**src/rtl/vga_pkg.sv**
```systemverilog
// Shared VGA frame-buffer constants and arbiter state type.
// FB_PIXELS is also used by the VGA timing generator.
package vga_pkg;

   localparam int unsigned H_DISPLAY = 1920;
   localparam int unsigned V_DISPLAY = 1080;
   localparam int unsigned ADDR_W    = 21;
   localparam int unsigned DATA_W    = 8;
   localparam int unsigned COL_W     = 11;
   localparam int unsigned FB_PIXELS = H_DISPLAY * V_DISPLAY;

   typedef enum logic [1:0] {
      StIdle,
      StFetch,
      StHost
   } fb_state_e;

endpackage

```
**src/rtl/vga_fb_addr_gen.sv**
```systemverilog
// Line prefetch address generator: base latch, column counter, burst counter.
// col saturates at the last pixel; burst saturates at BURST until cleared by a host slot.
module vga_fb_addr_gen
   import vga_pkg::*;
#(
   parameter int unsigned BURST = 16
) (
   input  logic              clk,
   input  logic              reset,
   input  logic              load,
   input  logic [COL_W-1:0]  line_idx,
   input  logic              step,
   input  logic              burst_clr,
   output logic [ADDR_W-1:0] addr,
   output logic [COL_W-1:0]  col,
   output logic              last,
   output logic              burst_full
);

   localparam int unsigned BURST_W = $clog2(BURST + 1);

   logic [ADDR_W-1:0]  base_q;
   logic [COL_W-1:0]   col_q;
   logic [BURST_W-1:0] burst_q;

   always_ff @(posedge clk or negedge reset) begin
      if (!reset) begin
         base_q  <= '0;
         col_q   <= '0;
         burst_q <= '0;
      end else begin
         if (load) begin
            base_q <= ADDR_W'(line_idx) * ADDR_W'(H_DISPLAY);
            col_q  <= '0;
         end else if (step && !last) begin
            col_q <= col_q + 1'b1;
         end
         if (load || burst_clr) begin
            burst_q <= '0;
         end else if (step && !burst_full) begin
            burst_q <= burst_q + 1'b1;
         end
      end
   end

   assign addr       = base_q + ADDR_W'(col_q);
   assign col        = col_q;
   assign last       = (col_q == COL_W'(H_DISPLAY - 1));
   assign burst_full = (burst_q == BURST_W'(BURST));

endmodule

```
**src/rtl/vga_fb_arbiter.sv**
```systemverilog
// Frame-buffer port arbiter: display line prefetch (priority) vs host pixel writes.
// state_q names the access currently presented on the registered mem_* outputs.
module vga_fb_arbiter
   import vga_pkg::*;
#(
   parameter int unsigned BURST = 16
) (
   input  logic              clk,
   input  logic              reset,
   input  logic              line_req,
   input  logic [COL_W-1:0]  line_idx,
   input  logic              host_req,
   input  logic [ADDR_W-1:0] host_addr,
   input  logic [DATA_W-1:0] host_wdata,
   output logic              host_ack,
   output logic              mem_en,
   output logic              mem_we,
   output logic [ADDR_W-1:0] mem_addr,
   output logic [DATA_W-1:0] mem_wdata,
   input  logic [DATA_W-1:0] mem_rdata,
   output logic              pf_wvalid,
   output logic [COL_W-1:0]  pf_waddr,
   output logic [DATA_W-1:0] pf_wdata,
   output logic              pf_done,
   output logic              pf_overrun
);

   fb_state_e         state_q;
   logic              pending_q;
   logic [COL_W-1:0]  rd_col_q;
   logic              rd_last_q;

   logic [ADDR_W-1:0] gen_addr;
   logic [COL_W-1:0]  gen_col;
   logic              gen_last;
   logic              burst_full;
   logic              line_accept;
   logic              host_ok;
   logic              do_read;
   logic              do_host;
   logic              host_in_range;

   assign line_accept   = line_req && (line_idx < COL_W'(V_DISPLAY)) && !pending_q;
   // The request is still high during its own ack cycle, so it is ignored there.
   assign host_ok       = host_req && (state_q != StHost);
   assign do_read       = pending_q && !(burst_full && host_ok);
   assign do_host       = host_ok && (pending_q ? burst_full : !line_accept);
   assign host_in_range = host_addr < ADDR_W'(FB_PIXELS);

   vga_fb_addr_gen #(
      .BURST (BURST)
   ) u_addr_gen (
      .clk        (clk),
      .reset      (reset),
      .load       (line_accept),
      .line_idx   (line_idx),
      .step       (do_read),
      .burst_clr  (do_host),
      .addr       (gen_addr),
      .col        (gen_col),
      .last       (gen_last),
      .burst_full (burst_full)
   );

   always_ff @(posedge clk or negedge reset) begin
      if (!reset) begin
         state_q    <= StIdle;
         pending_q  <= 1'b0;
         rd_col_q   <= '0;
         rd_last_q  <= 1'b0;
         host_ack   <= 1'b0;
         mem_en     <= 1'b0;
         mem_we     <= 1'b0;
         mem_addr   <= '0;
         mem_wdata  <= '0;
         pf_wvalid  <= 1'b0;
         pf_waddr   <= '0;
         pf_done    <= 1'b0;
         pf_overrun <= 1'b0;
      end else begin
         host_ack   <= do_host;
         pf_overrun <= line_req && pending_q;
         // Read data returns one cycle after the strobe, so the line-buffer write trails it.
         pf_wvalid  <= (state_q == StFetch);
         pf_done    <= (state_q == StFetch) && rd_last_q;
         if (state_q == StFetch) begin
            pf_waddr <= rd_col_q;
         end

         if (line_accept) begin
            pending_q <= 1'b1;
         end else if (do_read && gen_last) begin
            pending_q <= 1'b0;
         end

         mem_en    <= 1'b0;
         mem_we    <= 1'b0;
         mem_addr  <= '0;
         mem_wdata <= '0;
         if (do_read) begin
            state_q   <= StFetch;
            mem_en    <= 1'b1;
            mem_addr  <= gen_addr;
            rd_col_q  <= gen_col;
            rd_last_q <= gen_last;
         end else if (do_host) begin
            state_q   <= StHost;
            mem_en    <= host_in_range;
            mem_we    <= host_in_range;
            mem_addr  <= host_addr;
            mem_wdata <= host_wdata;
         end else begin
            state_q <= StIdle;
         end
      end
   end

   assign pf_wdata = pf_wvalid ? mem_rdata : '0;

endmodule

```
**config.mk**
```make
export PLATFORM = asap7
export DESIGN_NAME = vga_fb_arbiter
export DESIGN_NICKNAME = d
export VERILOG_FILES = /design/src/rtl/vga_pkg.sv /design/src/rtl/vga_fb_addr_gen.sv /design/src/rtl/vga_fb_arbiter.sv
export SDC_FILE = /design/constraint.sdc
export NUM_CORES = 1
export LEC_CHECK = 0
export ABC_AREA = 1
export BUFFER_PORTS_ARGS = -buffer_cell BUFx4_ASAP7_75t_R
export CORE_MARGIN = 1.5
export CORE_UTILIZATION = 61
export CORNER = WC
export CTS_CLUSTER_SIZE = 25
export DETAILED_ROUTE_END_ITERATION = 8
export PLACE_DENSITY = 0.95
export SYNTH_ARGS = -nofsm -noshare
export SYNTH_HDL_FRONTEND = slang
export SYNTH_SLANG_ARGS = --single-unit
```
**constraint.sdc**
```tcl
# times in ps, capacitances in fF
create_clock -name clk -period 1481 [get_ports clk]
set_input_delay 296.2 -clock clk [delete_from_list [all_inputs] [get_ports clk]]
set_output_delay 296.2 -clock clk [all_outputs]
set_load 2 [all_outputs]
```
==> Word-level counts from Yosys, hierarchy flattened <==
Cells that the tools add are included.
{ "classes": {"mul": 1, "n_div": 0, "add_sub_neg": 3, "magnitude_cmp": 2, "shifts": 0, "n_eq_ne": 4, "n_bitwise": 0, "muxes": 17, "n_reduce_logical": 20} }
{ "op_table": {"columns": ["op", "n"], "rows": [
  ["21-bit two-way mux", 2],
  ["8-bit two-way mux", 3],
  ["11-bit two-way mux", 2],
  ["21-bit by 11-bit adder with 21-bit output", 1],
  ["21-bit less-than comparator (second input constant)", 1],
  ["11-bit by 4-bit multiplier with 14-bit output (second input constant)", 1],
  ["11-bit by 1-bit adder with 11-bit output (second input constant)", 1],
  ["11-bit == test (second input constant)", 1],
  ["1-bit logical AND", 11],
  ["11-bit less-than comparator (second input constant)", 1],
  ["5-bit two-way mux", 2],
  ["1-bit two-way mux", 6],
  ["2-bit nonzero test", 3],
  ["5-bit by 1-bit adder with 5-bit output (second input constant)", 1],
  ["5-bit == test (second input constant)", 1],
  ["1-bit logical NOT", 5],
  ["2-bit two-way mux", 2],
  ["2-bit by 1-bit == test with 1-bit output (second input constant)", 1],
  ["2-bit inequality test (second input constant)", 1],
  ["1-bit logical OR", 1]
]} }
{ "totals": {"latch_bits": 0, "word_cells": 63, "ram_bits": 0, "mem_bits_ro": 0, "reg_bits": 91, "mem_count": 0} }

==> Longest topological paths before layout <==
Gate-level depths: netlist of the first run.
{ "depth": {"word_depth": 8, "ltp_mapped": 15, "ltp_nobuf": 14} }

==> Hierarchy <==
From an unflattened synthesis of the first run, not the netlist that was laid out.
{ "unflattened": {"hier_cells": 600, "hier_area_um2": 81.371} }
{ "by_module_without_submodules": {"columns": ["module", "area_each_um2", "cells_each", "seq_area_each_um2", "instances"], "rows": [
  ["vga_fb_arbiter", 41.568, 282, 22.745, 1],
  ["vga_fb_addr_gen", 39.803, 318, 11.372, 1]
]} }

==> Worst setup path before layout of the first run <==
No wires, ideal clock.
{ "synth_path": {"kind": "input -> register", "startpoint": "input port line_idx[5]", "endpoint": "register u_addr_gen.base_q[17]", "cell_stages": 11, "slack_ps": 637.8, "t_arrival_ps": 805.4, "path_cell_list": "INVx1 FAx1 FAx1 XOR2x2 INVx1 OR3x1 OA21x2 OAI21x1 AOI21x1 XOR2x2 OAI21x1"} }
{ "synth_via": {"elab_chain_cells": 3, "word_cells_on_any_way": 4, "classes_between": "mul (1); order compare (1); reduce/logical (2)"} }
{ "synth_rtl": {"columns": ["item", "line_no", "rtl"], "rows": [
  ["start: declaration", "vga_fb_arbiter.sv:11", "input logic [COL_W-1:0] line_idx,"],
  ["branches (longest 3 deep; another with 11-bit by 4-bit multiplier with 14-bit output)", null, null],
  ["end signal: assignment", "vga_fb_addr_gen.sv:33", "base_q <= ADDR_W'(line_idx) * ADDR_W'(H_DISPLAY);"],
  ["end: declaration", "vga_fb_addr_gen.sv:22", "logic [ADDR_W-1:0] base_q;"]
]} }
Parallel ways; which one is timed is not known.
A chain may end at the register's enable or synchronous reset.

==> Final worst setup path of the first run <==
{ "layout_path": {"startpoint": "input port line_idx[2]", "endpoint": "register u_addr_gen.base_q[20]"} }
Same word-level chain as after synthesis.

==> impl_metrics.ini, run 1 <==
[clock_network]
cts_tree = done
cts_resized = 0
clock_latency_ps = 93
max-clock-path-buffers = 2
cts.hold.buffers_added = 0
numClockSinks = 90
cts_post_setup_buffers_inserted = 0
cts_inserted_buffers = 9
cts-root-buf = BUFx4_ASAP7_75t_R
cts-htree-levels = 3
cts.reportedPaths.clkPinSlew_ps = 39

[pwr]
vdd_ir_drop_max_uv = 2080
p_leak_nw = 957
powerDensity_nw_per_um2 = 2240

[worst_setup_path]
r2r.worst_path.cells = 13
critical_path_peak_fanout = 5
worst_r2r_startpoint = u_addr_gen.col[7]
reg2reg_setup_slack_ps = 784
max_stage_delay_ps = 167
worst_ep_required_time_ps = 1538
cpMaxStageDelayCell = FAx1_ASAP7_75t_R
endpoint_kind = register
startpoint = line_idx[2]
timing.critical_path.arrival_ps = 896
timing.critical_path.cells = BUFx4 -> INVx1 -> AOI21x1 -> AO21x1 -> FAx1 -> INVx1 -> AND5x1 -> OAI21x1 -> AOI22x1 -> AOI21x1 -> XOR2x2 -> OAI21x1
critPathLaunchType = primary input
setup.worst_path.class = primary input to register

[global_routing]
grt_first_pass_wirelength_um = 2310
globalRouteTotalUtil = 0.0878
globalRoute.totalOverflow = 0
grt_start_max_net_pins = 64
first_global_vias = 4949

[placement]
place_worst_setup_slack_ps = 543
post-dp-hpwl_um = 1140
detailed_place.area_um2 = 89.8
gp_routability_congestion = 0.537
buffer_ports.inserted = 105

[synthesis]
synth_compound_gate_area_share = 0.151
synthesis.instances = 550
ys.warnings.count = 1
synth_sequential_area_ratio = 0.458
async_flop_share = 1.00
synth-main-ff-cell = DFFASRHQNx1_ASAP7_75t_R
main_combinational_cell_family_by_area_after_synthesis = simple AND/OR/NAND/NOR gates
synth_top_cell_by_area = DFFASRHQNx1_ASAP7_75t_R
post_synth_main_area_contributors = DFFASRHQNx1_ASAP7_75t_R, INVx1_ASAP7_75t_R, AO21x1_ASAP7_75t_R, FAx1_ASAP7_75t_R, NOR2x1_ASAP7_75t_R
synth.cell_area_um2 = 74.5
synth_seq_cells = 90
syn-mean-instance-area_um2 = 0.136
share_of_the_synthesized_area_in_the_top_cell_type = 0.458
post_synth_and_or_nand_nor_area_fraction = 0.199
synthXorXnorAreaFrac = 0.0387
post_synth_fa_ha_maj_area_fraction = 0.0511
synthDistinctLibCells = 39

[detailed_routing]
drt.antenna.violating_nets = 0
initialDrtViolationCount = 166
detail_route.vias_per_cell = 6.11
num_vias = 5004
drt_pre_antenna_iters = 4
post-route-drc-count = 0
postRouteWirelength_um = 1390
detail_route.wl_per_cell_um = 1.70

[timing]
setup_viol = 0
grt_setup_unrepaired = false
hold_viol = 0
layout_setup_ws_ps = 642
fmax_mhz = 1190
worst-slew-pin-transition_ps = 236
final.period_utilization = 0.567
slew_headroom = 0.263
final_layout_setup_total_negative_slack_ps = 0
final.min_clock_period_ps = 839
final_max_slew_viol_count = 0
skew_ps = 6.59

[worst_hold_path]
worst_hold_path.num_cells = 1
launch_instance_of_the_worst_min_delay_path = u_addr_gen.base_q[11]
hold_class = register to register

[layout]
area_occupied_by_registers_um2 = 34.1
number_of_nets_at_the_end_of_the_flow = 804
multi_input_area_um2 = 32.8
num_antenna_cells = 0
most-common-layout-cells = INVx1_ASAP7_75t_R, BUFx4_ASAP7_75t_R, DFFASRHQNx1_ASAP7_75t_R, TIEHIx1_ASAP7_75t_R, AO21x1_ASAP7_75t_R
drive_gt1_frac = 0.295
layout_commonest_cell = INVx1_ASAP7_75t_R
finish.instance_area_um2 = 91.5
syn2layout_area_growth_pct = 22.8
final.fill_count = 528

[floorplanning]
io_pins = 106
die_h_um = 14.1
rows = 40
die_w_um = 14.1
core_region_um2 = 119
floorplan.initialDensity = 0.626
die_area_um2 = 197

[outcome]
status = completed

[job]
max_cap_violations = 0
through the flow:
step / hold WS [ps] / power, mW / cells / utilization
floorplan: 89.6 / 0.151 / 639 / -
global placement: 92.4 / 0.171 / 803 / 0.755
detailed placement: 96.1 / 0.174 / 803 / 0.755
CTS: 95.3 / 0.205 / 819 / 0.769
global route: 99.7 / 0.212 / 819 / 0.769
finish: 94.6 / 0.205 / 819 / 0.769
cells in the mapped netlist, types with 7 or more instances:
cell,number
AND2x2_ASAP7_75t_R,40
AND3x1_ASAP7_75t_R,18
AO21x1_ASAP7_75t_R,57
AO32x1_ASAP7_75t_R,10
AOI21x1_ASAP7_75t_R,8
BUFx2_ASAP7_75t_R,19
DFFASRHQNx1_ASAP7_75t_R,90
FAx1_ASAP7_75t_R,18
INVx1_ASAP7_75t_R,124
NAND2x1_ASAP7_75t_R,28
NOR2x1_ASAP7_75t_R,41
OA21x2_ASAP7_75t_R,12
OAI21x1_ASAP7_75t_R,14
OR3x1_ASAP7_75t_R,7
XOR2x2_ASAP7_75t_R,14
state kept, by name, indices dropped and copies added, names as in the netlist:
register            cells
mem_wdata               8
u_addr_gen.base_q      14
u_addr_gen.burst_q      5
pf_done                 1
mem_en                  1
mem_addr               21
rd_col_q               11
pf_waddr               11
mem_we                  1
state_q                 1
pf_wvalid               1
host_ack                1
pending_q               1
rd_last_q               1
pf_overrun              1
u_addr_gen.col         11
cell type report:
| class | instances | share of cell area |
|---|---|---|
| Sequential cell | 90 | 0.373 |
| Clock inverter | 4 | 0.00319 |
| Multi-Input combinational cell | 306 | 0.358 |
| Inverter | 129 | 0.0628 |
| Tap cell | 80 | 0.0255 |
| Clock buffer | 12 | 0.0150 |
| Timing Repair Buffer | 108 | 0.120 |
| Tie cell | 90 | 0.0430 |
worst max-delay path: cells and delay by family:
family / cells / cell delay [ps]
buffers and inverters: 3 / 121
adder cells (fa/ha/maj): 1 / 167
AO/OA/AOI/OAI: 6 / 193
AND/OR/NAND/NOR: 1 / 74
XOR/XNOR: 1 / 44
cells by family after synthesis:
family,count (synthesis)
xor gates and xnor gates,18
AOI/OAI and AO/OA,111
and+or+nand+nor,158
buffers and inverters,153
adders and majority gates,19
other,1
DFF,90
worst paths after layout:
kind / endpoint
min in group asynchronous: pf_waddr[2]
max in group asynchronous: pf_waddr[6]
hold reg to reg: u_addr_gen.base_q[11]
setup reg to reg: mem_addr[20]
hold / removal: u_addr_gen.base_q[11]
setup / recovery: u_addr_gen.base_q[20]
metal layers:
layer,share of wire,wire length [um],track usage
M3,0.51,707,0.182
M6,0,0,0
M4,0.11,154,0.0239
M7,0,0,0
M5,0.031,43,0.0218
M2,0.35,483,0.202
report_power, final:
part	total (mW)	internal (mW)	switching [mW]
logic	0.0948	0.0497	0.0444
registers	0.0780	0.0692	0.00859
clock network	0.0319	0.0139	0.0179
total	0.205	0.133	0.0709
Note: power is estimated with default switching activity, not from simulation.
==> run 2, diff against run 1 <==
- CORE_UTILIZATION: 61 -> 51
- PLACE_DENSITY: 0.95 -> 0.87
- clock period: 1481 -> 678 ps (I/O delays scaled with it)
==> run 2 against run 1 <==
Against the previous run:
- combinational power rose by 130%
- final cell count rose by 5.9%
- critical path depth rose by 1
- hold slack got worse by 16 ps
- sequential share of layout area fell by 1.3 points
- utilization fell by 11 points
==> impl_metrics.ini, run 2 (synthesis gave the netlist of run 1 again) <==
[timing]
hold_viol = 0
final.min_clock_period_ps = 663
final.period_utilization = 0.977
worst-slew-pin-transition_ps = 287
final_layout_setup_total_negative_slack_ps = 0
slew_headroom = 0.103
skew_ps = 6.91
fmax_mhz = 1510
final_max_slew_viol_count = 0
setup_viol = 0

[floorplanning]
floorplan.initialDensity = 0.521
die_area_um2 = 228
die_h_um = 15.1
die_w_um = 15.1
io_pins = 106
rows = 44
core_region_um2 = 143

[worst_hold_path]
launch_instance_of_the_worst_min_delay_path = host_addr[9]
hold_class = primary input to register
holdPathEnd = mem_addr[9]
worst_hold_path.num_cells = 2

[global_routing]
grt_start_max_net_pins = 73
globalRoute.totalOverflow = 0
globalRouteTotalUtil = 0.0766
first_global_vias = 4941
grt_first_pass_wirelength_um = 2310

[detailed_routing]
drt_pre_antenna_iters = 4
detail_route.wl_per_cell_um = 1.59
num_vias = 5075
postRouteWirelength_um = 1380
post-route-drc-count = 0
drt.antenna.violating_nets = 0
initialDrtViolationCount = 140
detail_route.vias_per_cell = 5.85

[worst_setup_path]
r2r.worst_path.cells = 13
reg2reg_setup_slack_ps = 15
endpoint_kind = register
timing.critical_path.arrival_ps = 727
worst_r2r_startpoint = u_addr_gen.base_q[7]
critPathLaunchType = register
timing.rr.end = mem_addr[20]
setup.worst_path.class = register to register
critical_path_peak_fanout = 4
worst_ep_required_time_ps = 742

[layout]
most-common-layout-cells = INVx1_ASAP7_75t_R, BUFx4_ASAP7_75t_R, DFFASRHQNx1_ASAP7_75t_R, TIEHIx1_ASAP7_75t_R, AO21x1_ASAP7_75t_R
drive_gt1_frac = 0.340
multi_input_area_um2 = 32.9
reg.largest.list = mem_addr x21, u_addr_gen.base_q x14
num_antenna_cells = 0
final.fill_count = 700
layout_commonest_cell = INVx1_ASAP7_75t_R
syn2layout_area_growth_pct = 27.2
registers.top_by_ff_count = mem_addr
largest_register_ffs = 21
number_of_nets_at_the_end_of_the_flow = 845
finish.utilization = 0.663
area_occupied_by_registers_um2 = 34.1

[pwr]
p_leak_nw = 1010
power.total_mw = 0.454
seqPwrFrac = 0.373
power_share_of_the_combinational_group = 0.482
powerDensity_nw_per_um2 = 4780
sw_frac_of_total = 0.341
switching_power_mw = 0.155
vdd_ir_drop_max_uv = 1690
power.clock.fraction = 0.145
cellInternalPower_mw = 0.298

[clock_network]
cts.hold.buffers_added = 0
cts_inserted_buffers = 9
cts-htree-levels = 3
clock_latency_ps = 93
cts_tree = done
cts.reportedPaths.clkPinSlew_ps = 39
numClockSinks = 90
cts-root-buf = BUFx4_ASAP7_75t_R
max-clock-path-buffers = 2

[placement]
gp_routability_congestion = 0.573
buffer_ports.inserted = 105
post-dp-hpwl_um = 1140

[outcome]
status = completed

[job]
max_cap_violations = 0
[run 2: cell count changes in the layout (fill, tap and decap cells not counted), sizes merged]
| cell | previous run | this run |
|---|---|---|
| BUF | 120 | 162 |
| INV | 133 | 131 |
[run 2: worst max path at each step]
| stage | cells after the start | startpoint | to |
|---|---|---|---|
| 6_report | 13 | u_addr_gen.base_q[7] | mem_addr[20] |
| 3_3_place_gp | 13 | line_idx[4] | u_addr_gen.base_q[20] |
| 4_1_cts | 13 | u_addr_gen.base_q[7] | mem_addr[20] |
| 3_5_place_dp | 13 | line_idx[4] | u_addr_gen.base_q[20] |
| 2_1_floorplan | 14 | u_addr_gen.col[7] | mem_addr[20] |
| 5_1_grt | 13 | u_addr_gen.col[7] | mem_addr[20] |
[run 2: repair_timing]
action | in CTS | in global routing
resized for setup | 0 | 3
setup endpoints to repair | 0 | 1
setup buffers | 0 | 3
[run 2: metal layers]
layer | part of all wire | wire [um] | global-route usage | vias to the layer above
M5 | 0.025 | 35 | 0.0194 | 0
M1 | - | - | - | 2007
M4 | 0.11 | 156 | 0.0210 | 41
M3 | 0.50 | 683 | 0.157 | 297
M2 | 0.36 | 500 | 0.175 | 2730
M7 | 0 | 0 | 0 | -
M6 | 0 | 0 | 0 | 0
[run 2: cell type report]
| cell class | count | share of cell area |
|---|---|---|
| repair buffers | 149 | 0.148 |
| flip-flops and latches | 90 | 0.360 |
| tie cells | 90 | 0.0415 |
| clock inverters | 2 | 0.00154 |
| inverters | 129 | 0.0612 |
| well taps | 88 | 0.0271 |
| clock buffers | 13 | 0.0141 |
| multi-input cells | 306 | 0.347 |
[run 2: power by group through the flow]
stage          Clock (mW)  Sequential, mW  Combinational (mW)
3_3_place_gp            0           0.172               0.214
2_1_floorplan           0           0.171               0.159
4_1_cts            0.0666           0.169               0.219
6_report           0.0657           0.169               0.219
5_1_grt            0.0705           0.171               0.230
3_5_place_dp            0           0.173               0.219
[run 2: through the flow]
step | instances | area [um2] | hold WS, ps | worst slack [ps]
2_1_floorplan | 639 | 78.5 | 89.6 | -4.40
3_3_place_gp | 849 | 93.0 | 92.6 | -29.5
3_5_place_dp | 849 | 93.0 | 93.4 | -46.3
4_1_cts | 864 | 94.5 | 74.9 | 17.0
5_1_grt | 867 | 94.8 | 71.0 | -1.75
6_report | 867 | 94.8 | 78.1 | 15.3
[run 2: worst max-delay path, stage by stage, from the launching register on]
cell	delay (ps)
DFFASRHQNx1_ASAP7_75t_R	98
OR2x2_ASAP7_75t_R	47
FAx1_ASAP7_75t_R	33
INVx1_ASAP7_75t_R	30
FAx1_ASAP7_75t_R	53
FAx1_ASAP7_75t_R	58
NOR2x1_ASAP7_75t_R	31
AND3x2_ASAP7_75t_R	54
NAND2x2_ASAP7_75t_R	21
OR3x1_ASAP7_75t_R	61
NOR2x1_ASAP7_75t_R	30
AND3x2_ASAP7_75t_R	52
XOR2x2_ASAP7_75t_R	35
AO22x2_ASAP7_75t_R	30
==> run 3, diff against run 2 <==
--- a/config.mk
+++ b/config.mk
@@ -8,3 +8,3 @@
 export ABC_AREA = 1
-export BUFFER_PORTS_ARGS = -buffer_cell BUFx4_ASAP7_75t_R
+export BUFFER_PORTS_ARGS = -buffer_cell BUFx3_ASAP7_75t_R
 export CORE_MARGIN = 1.5
@@ -14,3 +14,3 @@
 export DETAILED_ROUTE_END_ITERATION = 8
-export PLACE_DENSITY = 0.87
+export PLACE_DENSITY = 0.75
 export SYNTH_ARGS = -nofsm -noshare
==> constraint.sdc (replaced) <==
# times in ps, capacitances in fF
create_clock -name clk -period 678 [get_ports clk]
set_input_delay 0 -clock clk [delete_from_list [all_inputs] [get_ports clk]]
set_output_delay 0 -clock clk [all_outputs]
set_load 2 [all_outputs]
==> run 3 against run 2 <==
Against the previous run:
- global-route usage grew 0.45 points
- clock power grew 7.9%
- count of clock-buffer cells in the layout shrank 3
- die area is the same
- hold slack lost 73 ps
- via count grew 7.5%
- sequential power is essentially flat
- routed wire length grew 7.6%
- sequential share of layout area shrank 1.5 points
- critical path depth is the same
- clock skew is essentially flat
==> impl_metrics.ini, run 3 (synthesis gave the netlist of run 1 again) <==
[outcome]
status = completed

[global_routing]
globalRouteTotalUtil = 0.0810
grt_start_max_net_pins = 71
globalRoute.totalOverflow = 0
first_global_vias = 5440
grt_first_pass_wirelength_um = 2470

[layout]
layout_commonest_cell = INVx1_ASAP7_75t_R
most-common-layout-cells = INVx1_ASAP7_75t_R, BUFx2_ASAP7_75t_R, BUFx3_ASAP7_75t_R
num_antenna_cells = 0
drive_gt1_frac = 0.392
largest_register_ffs = 21
number_of_nets_at_the_end_of_the_flow = 919
finish.utilization = 0.692
reg.largest.list = mem_addr x21, u_addr_gen.base_q x14
layout.cells.non_filler = 942
registers.top_by_ff_count = mem_addr
syn2layout_area_growth_pct = 32.8
finish.instance_area_um2 = 99.0

[detailed_routing]
post-route-drc-count = 0
postRouteWirelength_um = 1480
drt.antenna.violating_nets = 0
initialDrtViolationCount = 114
detail_route.vias_per_cell = 5.79
detail_route.wl_per_cell_um = 1.57
num_vias = 5455
drt_pre_antenna_iters = 4

[floorplanning]
rows = 44
die_area_um2 = 228
die_h_um = 15.1
io_pins = 106
die_w_um = 15.1
floorplan.initialDensity = 0.521
core_region_um2 = 143

[clock_network]
cts_inserted_buffers = 9
clock_latency_ps = 95
cts.reportedPaths.clkPinSlew_ps = 43
max-clock-path-buffers = 2
cts_tree = done
cts-root-buf = BUFx4_ASAP7_75t_R
numClockSinks = 90
cts-htree-levels = 3

[timing]
setup_viol = 0
final_max_slew_viol_count = 0
final.period_utilization = 0.984
final.min_clock_period_ps = 667
skew_ps = 6.93
fin_hold_ws_ps = 4.78
layout_setup_ws_ps = 10.7
final_layout_setup_total_negative_slack_ps = 0
grt_setup_unrepaired = true
fmax_mhz = 1500
worst-slew-pin-transition_ps = 208
slew_headroom = 0.351
hold_viol = 0

[pwr]
powerDensity_nw_per_um2 = 4630
vdd_ir_drop_max_uv = 1620
power.total_mw = 0.458
p_leak_nw = 1070

[placement]
dp_cells = 816
post-dp-hpwl_um = 1100
detailed_place.area_um2 = 88.9
buffer_ports.inserted = 105
place_worst_setup_slack_ps = 16.5
gp_routability_congestion = 0.585

[worst_setup_path]
critPathLaunchType = register
timing.critical_path.arrival_ps = 735
cpMaxStageDelayCell = DFFASRHQNx1_ASAP7_75t_R
setup.worst_path.class = register to register
max_stage_delay_ps = 103
cell_occurring_most_often_along_the_worst_timing_path = FAx1_ASAP7_75t_R
timing.critical_path.cells = OR2x2 -> FAx1 -> INVx1 -> FAx1 -> FAx1 -> NOR2x1 -> AND3x1 -> NAND2x1 -> OR3x1 -> NOR2x1 -> AND3x2 -> XOR2x2 -> AO22x2
worst_ep_required_time_ps = 746
endpoint_kind = register
critical_path_peak_fanout = 4

[worst_hold_path]
hold_class = primary input to register

[job]
max_cap_violations = 0
run 3: cell types whose count changed in the layout (fill, tap and decap cells not counted), moves of 2 or more:
cell and delta:
INVx2_ASAP7_75t_R -3, BUFx3_ASAP7_75t_R +100, INVx4_ASAP7_75t_R +2, BUFx2_ASAP7_75t_R +75, INVx5_ASAP7_75t_R +3, INVx1_ASAP7_75t_R +3
BUFx4_ASAP7_75t_R -104, INVx3_ASAP7_75t_R -2, BUFx8_ASAP7_75t_R +2
run 3: power by group:
group	switching, mW	total (mW)	internal [mW]
clock	0.0438	0.0709	0.0271
sequential	0.0180	0.169	0.151
combinational	0.101	0.218	0.116
total	0.162	0.458	0.294
run 3: final cells by class:
cell class / count / area (um2)
Fill cell: 714 / 44.1
Sequential cell: 90 / 34.1
Multi-Input combinational cell: 306 / 32.8
Timing Repair Buffer: 223 / 17.9
Inverter: 129 / 5.76
Tie cell: 90 / 3.94
Tap cell: 88 / 2.57
Clock buffer: 10 / 1.09
Clock inverter: 6 / 0.802
run 3: final timing paths:
kind,startpoint,to,slack (ps),cells after the start
hold / removal,host_addr[4],mem_addr[4],5,5
min in group asynchronous,reset,mem_wdata[5],16,5
setup / recovery,u_addr_gen.col[7],mem_addr[20],11,13
hold reg to reg,rd_last_q,pf_done,87,2
setup reg to reg,u_addr_gen.col[7],mem_addr[20],11,13
max in group asynchronous,reset,u_addr_gen.col[10],596,5
run 3: worst max-delay path, delay by kind of cell, from the launching register on:
kind | cells | cell delay (ps)
AO/OA/AOI/OAI | 1 | 31
XOR/XNOR | 1 | 36
adder cells (fa/ha/maj) | 3 | 146
buffers and inverters | 1 | 31
flip-flops | 1 | 103
AND/OR/NAND/NOR | 7 | 292
run 3: timing repair:
action	CTS	global route
endpoints found under the hold margin	113	4
setup buffers	0	6
hold buffers	102	2
endpoints found under the setup margin	0	2
run 3: layer usage:
metal | global-route usage | wire (um)
M7 | 0 | 0
M5 | 0.0284 | 65
M3 | 0.178 | 768
M6 | 0 | 0
M2 | 0.171 | 517
M4 | 0.0149 | 129
